File: src/rtl/elevator_scan_controller.sv
// elevator_scan_controller
//   Multi-floor elevator controller. Floor requests are latched into a
//   pending bitmap and served in SCAN order: the car keeps sweeping in its
//   current direction while requests remain ahead, then reverses. Travel
//   between adjacent floors takes TRAVEL_CYCLES clocks and each stop holds
//   the door open for DOOR_CYCLES clocks.
//
// Ports
//   clk            clock
//   reset          asynchronous active-low reset
//   req_valid      request strobe, sampled every rising edge
//   req_floor      requested floor, qualified by req_valid
//   estop          emergency stop: freezes state, timer and floor while high
//   current_floor  floor the car is at / last passed
//   dir_up         sweep direction (1 = up)
//   moving         car travelling and not stopped by estop
//   door_open      door held open at a stop
//   arrived        one-cycle pulse in the first door cycle of a stop
//   pending        registered request bitmap, bit i = floor i requested
module elevator_scan_controller #(
  parameter int unsigned NUM_FLOORS    = 10,
  parameter int unsigned FLOOR_W       = 4,
  parameter int unsigned TRAVEL_CYCLES = 16,
  parameter int unsigned DOOR_CYCLES   = 8,
  parameter int unsigned CNT_W         = 16
) (
  input  logic                  clk,
  input  logic                  reset,
  input  logic                  req_valid,
  input  logic [FLOOR_W-1:0]    req_floor,
  input  logic                  estop,
  output logic [FLOOR_W-1:0]    current_floor,
  output logic                  dir_up,
  output logic                  moving,
  output logic                  door_open,
  output logic                  arrived,
  output logic [NUM_FLOORS-1:0] pending
);

  typedef enum logic [1:0] {
    IDLE,
    MOVE_UP,
    MOVE_DOWN,
    DOOR
  } state_t;

  localparam logic [CNT_W-1:0]   TRAVEL_LD = CNT_W'(TRAVEL_CYCLES);
  localparam logic [CNT_W-1:0]   DOOR_LD   = CNT_W'(DOOR_CYCLES);
  localparam logic [CNT_W-1:0]   ONE       = CNT_W'(1);
  localparam logic [FLOOR_W-1:0] TOP_FLOOR = FLOOR_W'(NUM_FLOORS - 1);

  state_t                  state_q,   state_d;
  logic [CNT_W-1:0]        timer_q,   timer_d;
  logic [FLOOR_W-1:0]      floor_q,   floor_d;
  logic                    dir_up_q,  dir_up_d;
  logic [NUM_FLOORS-1:0]   pending_q, pending_d;
  logic                    arrived_q, arrived_d;

  logic                    req_ok;
  logic                    req_here;
  logic [FLOOR_W-1:0]      next_floor;
  logic [NUM_FLOORS-1:0]   req_bit;
  logic [NUM_FLOORS-1:0]   here_mask;
  logic [NUM_FLOORS-1:0]   above_mask;
  logic [NUM_FLOORS-1:0]   below_mask;
  logic [NUM_FLOORS-1:0]   next_bit;
  logic [NUM_FLOORS-1:0]   ahead_mask;

  // Floor-relative masks: relative to the current floor for IDLE decisions,
  // relative to the floor being reached for the arrival-edge decision.
  always_comb begin
    req_ok     = req_valid && (req_floor <= TOP_FLOOR);
    req_here   = req_ok && (req_floor == floor_q);
    next_floor = (state_q == MOVE_UP) ? floor_q + FLOOR_W'(1) : floor_q - FLOOR_W'(1);
    req_bit    = '0;
    here_mask  = '0;
    above_mask = '0;
    below_mask = '0;
    next_bit   = '0;
    ahead_mask = '0;
    for (int unsigned i = 0; i < NUM_FLOORS; i++) begin
      req_bit[i]    = req_ok && (req_floor == FLOOR_W'(i));
      here_mask[i]  = (FLOOR_W'(i) == floor_q);
      above_mask[i] = (FLOOR_W'(i) > floor_q);
      below_mask[i] = (FLOOR_W'(i) < floor_q);
      next_bit[i]   = (FLOOR_W'(i) == next_floor);
      ahead_mask[i] = (state_q == MOVE_UP) ? (FLOOR_W'(i) > next_floor)
                                           : (FLOOR_W'(i) < next_floor);
    end
  end

  always_comb begin
    state_d   = state_q;
    timer_d   = timer_q;
    floor_d   = floor_q;
    dir_up_d  = dir_up_q;
    pending_d = pending_q;
    arrived_d = 1'b0;

    if (estop) begin
      // Everything frozen, but no request may be dropped.
      pending_d = pending_q | req_bit;
    end else begin
      unique case (state_q)
        IDLE: begin
          if (req_here) begin
            state_d   = DOOR;
            timer_d   = DOOR_LD;
            arrived_d = 1'b1;
          end else begin
            pending_d = pending_q | req_bit;
            // A bit for the current floor can only be left over from an
            // estop window; serve it on the spot.
            if (|(pending_q & here_mask)) begin
              pending_d = pending_d & ~here_mask;
              state_d   = DOOR;
              timer_d   = DOOR_LD;
              arrived_d = 1'b1;
            end else if (|(pending_q & above_mask) &&
                         (dir_up_q || !(|(pending_q & below_mask)))) begin
              state_d  = MOVE_UP;
              dir_up_d = 1'b1;
              timer_d  = TRAVEL_LD;
            end else if (|(pending_q & below_mask)) begin
              state_d  = MOVE_DOWN;
              dir_up_d = 1'b0;
              timer_d  = TRAVEL_LD;
            end
          end
        end

        MOVE_UP, MOVE_DOWN: begin
          pending_d = pending_q | req_bit;
          if (timer_q > ONE) begin
            timer_d = timer_q - ONE;
          end else begin
            floor_d = next_floor;
            // pending_d already folds in a request arriving on this edge,
            // so a simultaneous request for the new floor is absorbed.
            if (|(pending_d & next_bit)) begin
              pending_d = pending_d & ~next_bit;
              state_d   = DOOR;
              timer_d   = DOOR_LD;
              arrived_d = 1'b1;
            end else if (|(pending_d & ahead_mask)) begin
              timer_d = TRAVEL_LD;
            end else begin
              state_d = IDLE;
            end
          end
        end

        DOOR: begin
          if (req_here) begin
            timer_d = DOOR_LD;
          end else begin
            pending_d = pending_q | req_bit;
            if (timer_q > ONE) begin
              timer_d = timer_q - ONE;
            end else begin
              state_d = IDLE;
            end
          end
        end

        default: state_d = IDLE;
      endcase
    end
  end

  always_ff @(posedge clk or negedge reset) begin
    if (!reset) begin
      state_q   <= IDLE;
      timer_q   <= '0;
      floor_q   <= '0;
      dir_up_q  <= 1'b1;
      pending_q <= '0;
      arrived_q <= 1'b0;
    end else begin
      state_q   <= state_d;
      timer_q   <= timer_d;
      floor_q   <= floor_d;
      dir_up_q  <= dir_up_d;
      pending_q <= pending_d;
      arrived_q <= arrived_d;
    end
  end

  assign current_floor = floor_q;
  assign dir_up        = dir_up_q;
  assign pending       = pending_q;
  assign arrived       = arrived_q;
  assign door_open     = (state_q == DOOR);
  assign moving        = ((state_q == MOVE_UP) || (state_q == MOVE_DOWN)) && !estop;

endmodule

File: config.mk
export PLATFORM = ihp-sg13g2
export DESIGN_NAME = elevator_scan_controller
export DESIGN_NICKNAME = d
export VERILOG_FILES = /design/src/rtl/elevator_scan_controller.sv
export SDC_FILE = /design/constraint.sdc
export NUM_CORES = 1
export LEC_CHECK = 0
export BUFFER_PORTS_ARGS = -buffer_cell sg13g2_buf_2
export CAP_MARGIN = 20
export CORE_AREA = 20 20 152 155
export DETAILED_ROUTE_END_ITERATION = 8
export DIE_AREA = 0 0 172 175
export GPL_ROUTABILITY_DRIVEN = 0
export PLACE_DENSITY = 0.56
export SLEW_MARGIN = 20
export SYNTH_ARGS = -nofsm -noshare
export SYNTH_HDL_FRONTEND = slang
export SYNTH_SLANG_ARGS = --single-unit
File: constraint.sdc
create_clock -name clk -period 2.2 [get_ports clk]
set_input_delay 0.11 -clock clk [delete_from_list [all_inputs] [get_ports clk]]
set_output_delay 0.11 -clock clk [all_outputs]
set_load 0.02 [all_outputs]
==> run metrics, run 1 <==
outcome=complete, no violations; Max VDD drop=0.00466 V; iteration count of the initial detailed-routing pass=4; register area share after synthesis=0.280; setup violators final=0; share of layout cells above drive strength 1=0.102; fin area=6400 µm²; DR vias/cell=6.83; Worst Setup EP=timer_q[14]; Rows=35; Detail Route Antenna Nets=0; CTS H-Tree Depth=3; Reg area=1670 µm²; RSZ-0062 raised after global routing=false; cell mode on critical path=o21ai_1; Worst R2R End=timer_q[14]; Syn Area/Cell=12.4 µm²; core box area=17400 µm²; clk sinks=34; critical path type=flop to flop; R2R Setup Slk=0.16 ns; final wirelength=14.9 mm; initial antenna violation count=0; Worst Clk Skew=0.00591 ns; CP max stage delay=0.25 ns; Filler cells=1191; Critical Path Slowest Stage Cell=dfrbpq_1; Overflow after GRT=0; worst slew pin tran=0.312 ns; Starting Density=0.342; top_reg_cell synth=dfrbpq_1; placed cell count=529; FF+latch count, synth=34; period utilisation layout=0.927; critical path data required time=2.30 ns; setup TNS=0 ns; first-pass GRT wire length=23.6 mm; total leakage power=703 nW; max-slew violations=0; area of the multi-input gates=3640 µm²; worst-path cell chain=nand2b_2 -> buf_1 -> nor4_1 -> a221oi_1 -> buf_2 -> o21ai_1 -> nor4_1 -> o21ai_1 -> nor2b_2 -> a21o_2 -> or2_1 -> buf_1 -> o21ai_1; GRT Total Usage=0.0681; Post-Syn Area=5950 µm²; top cell type by total area after synthesis=dfrbpq_1; min cycle time layout=2.04 ns; cts-stage hold buffer count=0; Netlist cell types=34; Ys Warns=1; fmax=490 MHz; port bufs=25; TritonCTS clock tree=built; P per Cell Area=380 nW/µm²; die width=172 µm; Worst R2R Path Depth=13; n_taps=0; via count=3749; Post-Syn Nets=488; area grow syn2layout=7.65%; Initial DRC Count=313; top cell type's share of synthesized area=0.280; Inserted Diodes=0; largest net degree at the start of global routing=9; clk buf depth=2; DIE AREA=30100 µm²; max-fanout violation count=0; area post-placement=6180 µm²; Fin Hold WS=0.0962 ns; CTS buffer count=9; Final #Nets=553; vias in the first global route=3564; Die Span Y=175 µm; post-DP HPWL=11.8 mm; Hold Vio Cnt, Final=0; Design Power=0.00244 W; Max transition margin=0.876; CP startpoint=state_q[0]; post-DR wirelength/cell=27.1 µm; clock root cell=buf_4; max cap viols=0; Clock transition at path regs=0.05 ns; DRC viols=0; Syn Inst Count=480; HP Class=input port to asynchronous set/reset pin; IO Count=26; crit path max fanout=8; non-filler cells, final=549; Worst setup SP type=flop; reg2reg start=state_q[0]; critical path capture point type=flop; CP Data Arrival Time=2.14 ns; ranking of synthesized cells by area=dfrbpq_1, o21ai_1, a21oi_1; worst skew pair latency=0.23 ns
[kinds of logic after synthesis]
family,count (synthesis),synth area share
AOI/OAI and AO/OA,156,0.256
xor gates and xnor gates,11,0.0268
buffers and inverters,69,0.111
DFF,34,0.280
muxes,8,0.0278
and+or+nand+nor,202,0.298
[routing by layer]
| layer | share of wire | vias up | track usage | routed length, µm |
|---|---|---|---|---|
| Metal1 | - | 1844 | - | - |
| Metal2 | 0.48 | 1732 | 0.170 | 7190 |
| Metal4 | 0.068 | 5 | 0.000446 | 1010 |
| Metal3 | 0.45 | 168 | 0.108 | 6650 |
| Metal5 | 0.0022 | - | 0 | 32 |
[worst max-delay path, delay by kind of cell (launching register included)]
kind | cells | cell delay [ns]
buffers and inverters | 3 | 0.41
AOI/OAI and AO/OA | 5 | 0.70
DFF | 1 | 0.25
and+or+nand+nor | 5 | 0.55
[power by group]
group          switching, W  internal (W)
combinational      0.000549      0.000355
clock              0.000165      0.000158
sequential         0.000138       0.00107
[how the worst min path moves through the flow]
stage                start          end  slack (ns)  cells after the start
2_1_floorplan        reset      arrived        0.21                      0
3_3_place_gp   timer_q[15]  timer_q[15]        0.27                      2
3_5_place_dp   timer_q[15]  timer_q[15]        0.28                      2
4_1_cts              reset   timer_q[2]        0.09                      1
5_1_grt              reset   timer_q[2]        0.07                      1
6_report             reset   timer_q[2]         0.1                      1
[layout by cell type, fill, tap and decap left out, types with 16 or more instances in the layout]
| cell type | instances |
|---|---|
| buf_2 | 35 |
| nand2_1 | 27 |
| o21ai_1 | 77 |
| a21oi_1 | 49 |
| dfrbpq_1 | 34 |
| nand3_1 | 16 |
| nor3_1 | 16 |
| nand2b_1 | 16 |
| buf_1 | 62 |
| nor2_1 | 51 |
| nor2b_1 | 24 |
| inv_1 | 29 |
[through the flow]
| stage | setup slack (ns) | util |
|---|---|---|
| 3_3_place_gp | 0.0755 | 0.355 |
| 3_5_place_dp | 0.0546 | 0.355 |
| 6_report | 0.161 | 0.368 |
| 2_1_floorplan | 0.318 | - |
| 5_1_grt | 0.00737 | 0.368 |
| 4_1_cts | 0.0323 | 0.365 |
[Yosys cell counts (all sizes together), types with 5 or more instances]
cell     n
nor2    53
nand3   16
a21oi   51
nand2   27
a21o     5
xnor2   11
o21ai   77
nor2b   26
buf     45
inv     24
a221oi  12
and2     8
nor4    10
nand2b  17
nand4   11
a22oi   11
or2     12
mux2     7
dfrbpq  34
nor3    16
[state kept, by name, indices dropped and copies added, names as in the netlist]
register / flops
timer_q: 16
pending: 10
current_floor: 4
state_q: 2
arrived: 1
dir_up: 1
[cell type report]
class,instances,area share
clock buffers,9,0.0204
clock inverters,6,0.00510
inverters,24,0.0207
multi-input cells,377,0.568
flip-flops and latches,34,0.260
repair buffers,99,0.126
[what timing repair did]
action	in CTS	in global routing
setup buffers	0	5
setup endpoints to repair	0	15
resized for setup	0	4
Note: power is estimated with default switching activity, not from simulation.
==> run 2: changes to the inputs <==
- CORE_AREA: 20 20 152 155 -> 20 20 121 124
- DIE_AREA: 0 0 172 175 -> 0 0 141 144
- PLACE_DENSITY: 0.56 -> 0.85
==> run metrics, run 2 (synthesized netlist as in run 1, its figures left out) <==
first-pass GRT wire length=22.5 mm; post-DR wirelength/cell=26.0 µm; max-fanout violation count=0; via count=3841; clock root cell=buf_4; Die Span Y=144 µm; P per Cell Area=380 nW/µm²; worst hold start=estop; Hold Vio Cnt, Final=0; iteration count of the initial detailed-routing pass=5; Worst setup SP type=flop; final wirelength=14.1 mm; Design Power=0.00242 W; Clock transition at path regs=0.04 ns; Max VDD drop=0.00329 V; max reg flops=16; setup TNS=0 ns; GRT Total Usage=0.0952; clk buf depth=2; Reg area=1670 µm²; Fin Hold WS=0.0331 ns; largest net degree at the start of global routing=9; reg2reg start=current_floor[1]; n_taps=0; min cycle time layout=2.08 ns; critical path capture point type=flop; core box area=9910 µm²; placed cell count=524; period utilisation layout=0.946; Clock Power Share=0.128; most flop-heavy register=timer_q; CTS buffer count=9; crit path max fanout=8; P_sw=0.000832 W; most common cell after layout, fill and taps aside=o21ai_1; Max transition margin=0.860; cell mode on critical path=o21ai_1; Initial DRC Count=349; post-DP HPWL=11.2 mm; TritonCTS clock tree=built; fmax=481 MHz; commonest non-fill, non-tap cells in the layout=o21ai_1, buf_1, nor2_1, a21oi_1, buf_2; worst slew pin tran=0.351 ns; vias in the first global route=3544; DR vias/cell=7.11; Sw Ratio=0.344; Detail Route Antenna Nets=0; Overflow after GRT=0; power share of the combinational group=0.373; RSZ-0062 raised after global routing=false; HP Class=input port to flop; die width=141 µm; share of layout cells above drive strength 1=0.107; outcome=complete, no violations; critical path type=flop to flop; CP startpoint=current_floor[1]; non-filler cells, final=540; CP max stage delay=0.25 ns; DIE AREA=20300 µm²; CTS H-Tree Depth=3; worst-path cell chain=inv_1 -> buf_1 -> o21ai_1 -> a221oi_1 -> and3_1 -> nand4_1 -> nor2b_2 -> o21ai_1 -> a21o_2 -> or2_1 -> buf_8 -> o21ai_1; Critical Path Slowest Stage Cell=dfrbpq_1; Worst Clk Skew=0.00511 ns; CP Data Arrival Time=2.18 ns; DRC viols=0; max-slew violations=0; Starting Density=0.601; Sequential Power Share=0.499; worst skew pair latency=0.22 ns; Rows=26; area grow syn2layout=6.83%; IO Count=26; setup violators final=0; Final #Nets=544; port bufs=25; area of the multi-input gates=3640 µm²; total leakage power=250 nW; max cap viols=0; Pint=0.00158 W; critical path data required time=2.30 ns; initial antenna violation count=0; clk sinks=34; Filler cells=553; Inserted Diodes=0
## run 2: final cells by class
cell class,instances,share of cell area
Inverter,24,0.0208
Multi-Input combinational cell,377,0.572
Sequential cell,34,0.262
Clock inverter,6,0.00514
Timing Repair Buffer,90,0.119
Clock buffer,9,0.0206
## run 2: repair_timing
action / in CTS / in global routing
hold buffers: 0 / 0
resized for setup: 0 / 8
endpoints found under the setup margin: 0 / 18
setup buffers: 0 / 1
## run 2: final timing paths
kind                                to  slack (ns)  cells past startpoint
setup / recovery           timer_q[11]        0.12                     12
hold / removal                 arrived        0.03                      2
setup reg to reg           timer_q[11]        0.12                     12
hold reg to reg            timer_q[15]        0.29                      2
max in group asynchronous  timer_q[15]        1.53                      3
min in group asynchronous  timer_q[10]        0.10                      1
## run 2: power by group through the flow
stage | combinational, W | sequential (W) | clock, W
2_1_floorplan | 0.000654 | 0.00118 | 0
4_1_cts | 0.000881 | 0.00120 | 0.000318
3_3_place_gp | 0.000857 | 0.00121 | 0
3_5_place_dp | 0.000875 | 0.00121 | 0
5_1_grt | 0.000983 | 0.00122 | 0.000337
6_report | 0.000901 | 0.00121 | 0.000310
## run 2: per-stage QoR
step	setup WS [ns]	utilization	area, µm²
after global routing	0.00455	0.642	6360
final	0.120	0.642	6360
after floorplan	0.318	-	5950
after CTS	0.0638	0.638	6320
after detailed placement	0.0783	0.621	6150
after global placement	0.177	0.621	6150
## run 2: layer usage
layer / GRT usage / vias to the layer above / wire (µm)
Metal1: - / 1825 / -
Metal2: 0.247 / 1719 / 6200
Metal3: 0.141 / 288 / 6050
Metal4: 0.00470 / 9 / 1760
Metal5: 0 / - / 49
## run 2: worst max-delay path, delay by kind of cell, from the launching register on
family	cells	cell delay, ns
AOI/OAI and AO/OA	5	0.58
and+or+nand+nor	4	0.65
DFF	1	0.25
buffers and inverters	3	0.48
==> run 3: changes to the inputs <==
- PLACE_DENSITY: 0.85 -> 0.84
==> run metrics, run 3 (synthesized netlist as in run 1, its figures left out) <==
most common cell after layout, fill and taps aside=o21ai_1; Worst R2R Path Depth=14; critical path depth=14; CP Data Arrival Time=2.22 ns; post-DR wirelength/cell=26.2 µm; max-slew violations=0; share of layout cells above drive strength 1=0.107; first-pass GRT wire length=22.8 mm; HP Class=input port to flop; Metal3 wire len=6.44 mm; Die Span Y=144 µm; Initial DRC Count=399; GRT Total Usage=0.0970; Pint=0.00159 W; clk buf depth=2; initial antenna violation count=0; core box area=9910 µm²; area post-placement=6210 µm²; Clock Power Share=0.130; DIE AREA=20300 µm²; CTS buffer count=9; WL Metal2=6.34 mm; most flop-heavy register=timer_q; fmax=473 MHz; Worst setup SP type=flop; CTS H-Tree Depth=3; clk sinks=34; clock root cell=buf_4; fin area=6460 µm²; critical path type=flop to flop; Fin Hold WS=0.0303 ns; P per Cell Area=379 nW/µm²; Starting Density=0.601; CP max stage delay=0.23 ns; hold path depth=2; crit path max fanout=8; Top delay family on crit path=simple AND/OR/NAND/NOR gates; via count=3921; period utilisation layout=0.962; IO Count=26; total leakage power=244 nW; vias in the first global route=3674; critical path data required time=2.30 ns; Buf/Inv on CP=4; Inserted Diodes=0; setup TNS=0 ns; P_sw=0.000855 W; Sw Ratio=0.349; Max transition margin=0.878; iteration count of the initial detailed-routing pass=5; Critical Path Slowest Stage Cell=dfrbpq_1; Clock transition at path regs=0.05 ns; cell mode on critical path=o21ai_1; Worst Clk Skew=0.0113 ns; DR vias/cell=7.10; die width=141 µm; DRC viols=0; area grow syn2layout=8.60%; worst-path cell chain=buf_8 -> buf_2 -> nor2_1 -> o21ai_1 -> a221oi_1 -> buf_2 -> and3_1 -> nand4_1 -> nor2b_2 -> o21ai_1 -> a21o_2 -> or2_2 -> buf_1 -> o21ai_1; Final #Nets=556; Rows=26; setup violators final=0; worst slew pin tran=0.306 ns; n_taps=0; min cycle time layout=2.12 ns; outcome=complete, no violations; max reg flops=16; post-DP HPWL=11.4 mm; largest net degree at the start of global routing=9; port bufs=25; Hold Vio Cnt, Final=0; final wirelength=14.5 mm; Overflow after GRT=0; Metal4 wire len=1.63 mm; Sequential Power Share=0.496; power share of the combinational group=0.374; Layout Utilization=0.652; max-fanout violation count=0; cts-stage hold buffer count=0; Design Power=0.00245 W; commonest non-fill, non-tap cells in the layout=o21ai_1, buf_1, nor2_1, a21oi_1, dfrbpq_1; Detail Route Antenna Nets=0; Max VDD drop=0.00350 V; TritonCTS clock tree=built; critical path capture point type=flop; worst skew pair latency=0.23 ns; max cap viols=0
==> run 3: final timing paths <==
kind	start	to	slack [ns]
min in group asynchronous	reset	pending[9]	0.13
worst min-delay path	estop	arrived	0.03
worst min register to register	timer_q[15]	timer_q[15]	0.28
max in group asynchronous	reset	timer_q[7]	1.53
worst max register to register	current_floor[0]	timer_q[2]	0.08
worst max-delay path	current_floor[0]	timer_q[2]	0.08
==> run 3: metrics by stage <==
step,setup WS [ns],instances
after floorplan,0.318,480
after CTS,0.0449,545
final,0.0846,552
after global placement,0.121,530
after global routing,-0.0128,552
after detailed placement,0.0708,530
==> run 3: worst register-to-register path, stage delays in order, from the launching register on <==
cell      delay, ns
dfrbpq_1       0.23
buf_8          0.11
buf_2          0.11
nor2_1         0.08
o21ai_1        0.08
a221oi_1       0.19
buf_2          0.14
and3_1         0.15
nand4_1        0.15
nor2b_2        0.15
o21ai_1        0.08
a21o_2         0.16
or2_2          0.14
buf_1          0.12
o21ai_1        0.09
==> run 3: power groups by stage <==
stage	combinational, W	clock (W)	sequential, W
after detailed placement	0.000874	0	0.00122
after CTS	0.000879	0.000325	0.00121
final	0.000915	0.000318	0.00121
after global routing	0.00100	0.000349	0.00123
after floorplan	0.000654	0	0.00118
after global placement	0.000851	0	0.00121
==> run 3: layout make-up <==
type                    instances  area, µm²
multi-input cells             377       3650
fillers                       545       3450
clock inverters                 6       32.7
flip-flops and latches         34       1670
clock buffers                   9        131
inverters                      24        132
repair buffers                102        846
==> run 3: timing repair <==
item	CTS	global route
setup buffers	0	7
resized for setup	0	9
setup endpoints to repair	0	15
==> run 3: routing by layer <==
| layer | vias to the layer above | track usage | share of wire |
|---|---|---|---|
| Metal1 | 1848 | - | - |
| Metal2 | 1757 | 0.233 | 0.44 |
| Metal3 | 300 | 0.156 | 0.44 |
| Metal4 | 16 | 0.00761 | 0.11 |
| Metal5 | - | 0 | 0.0051 |
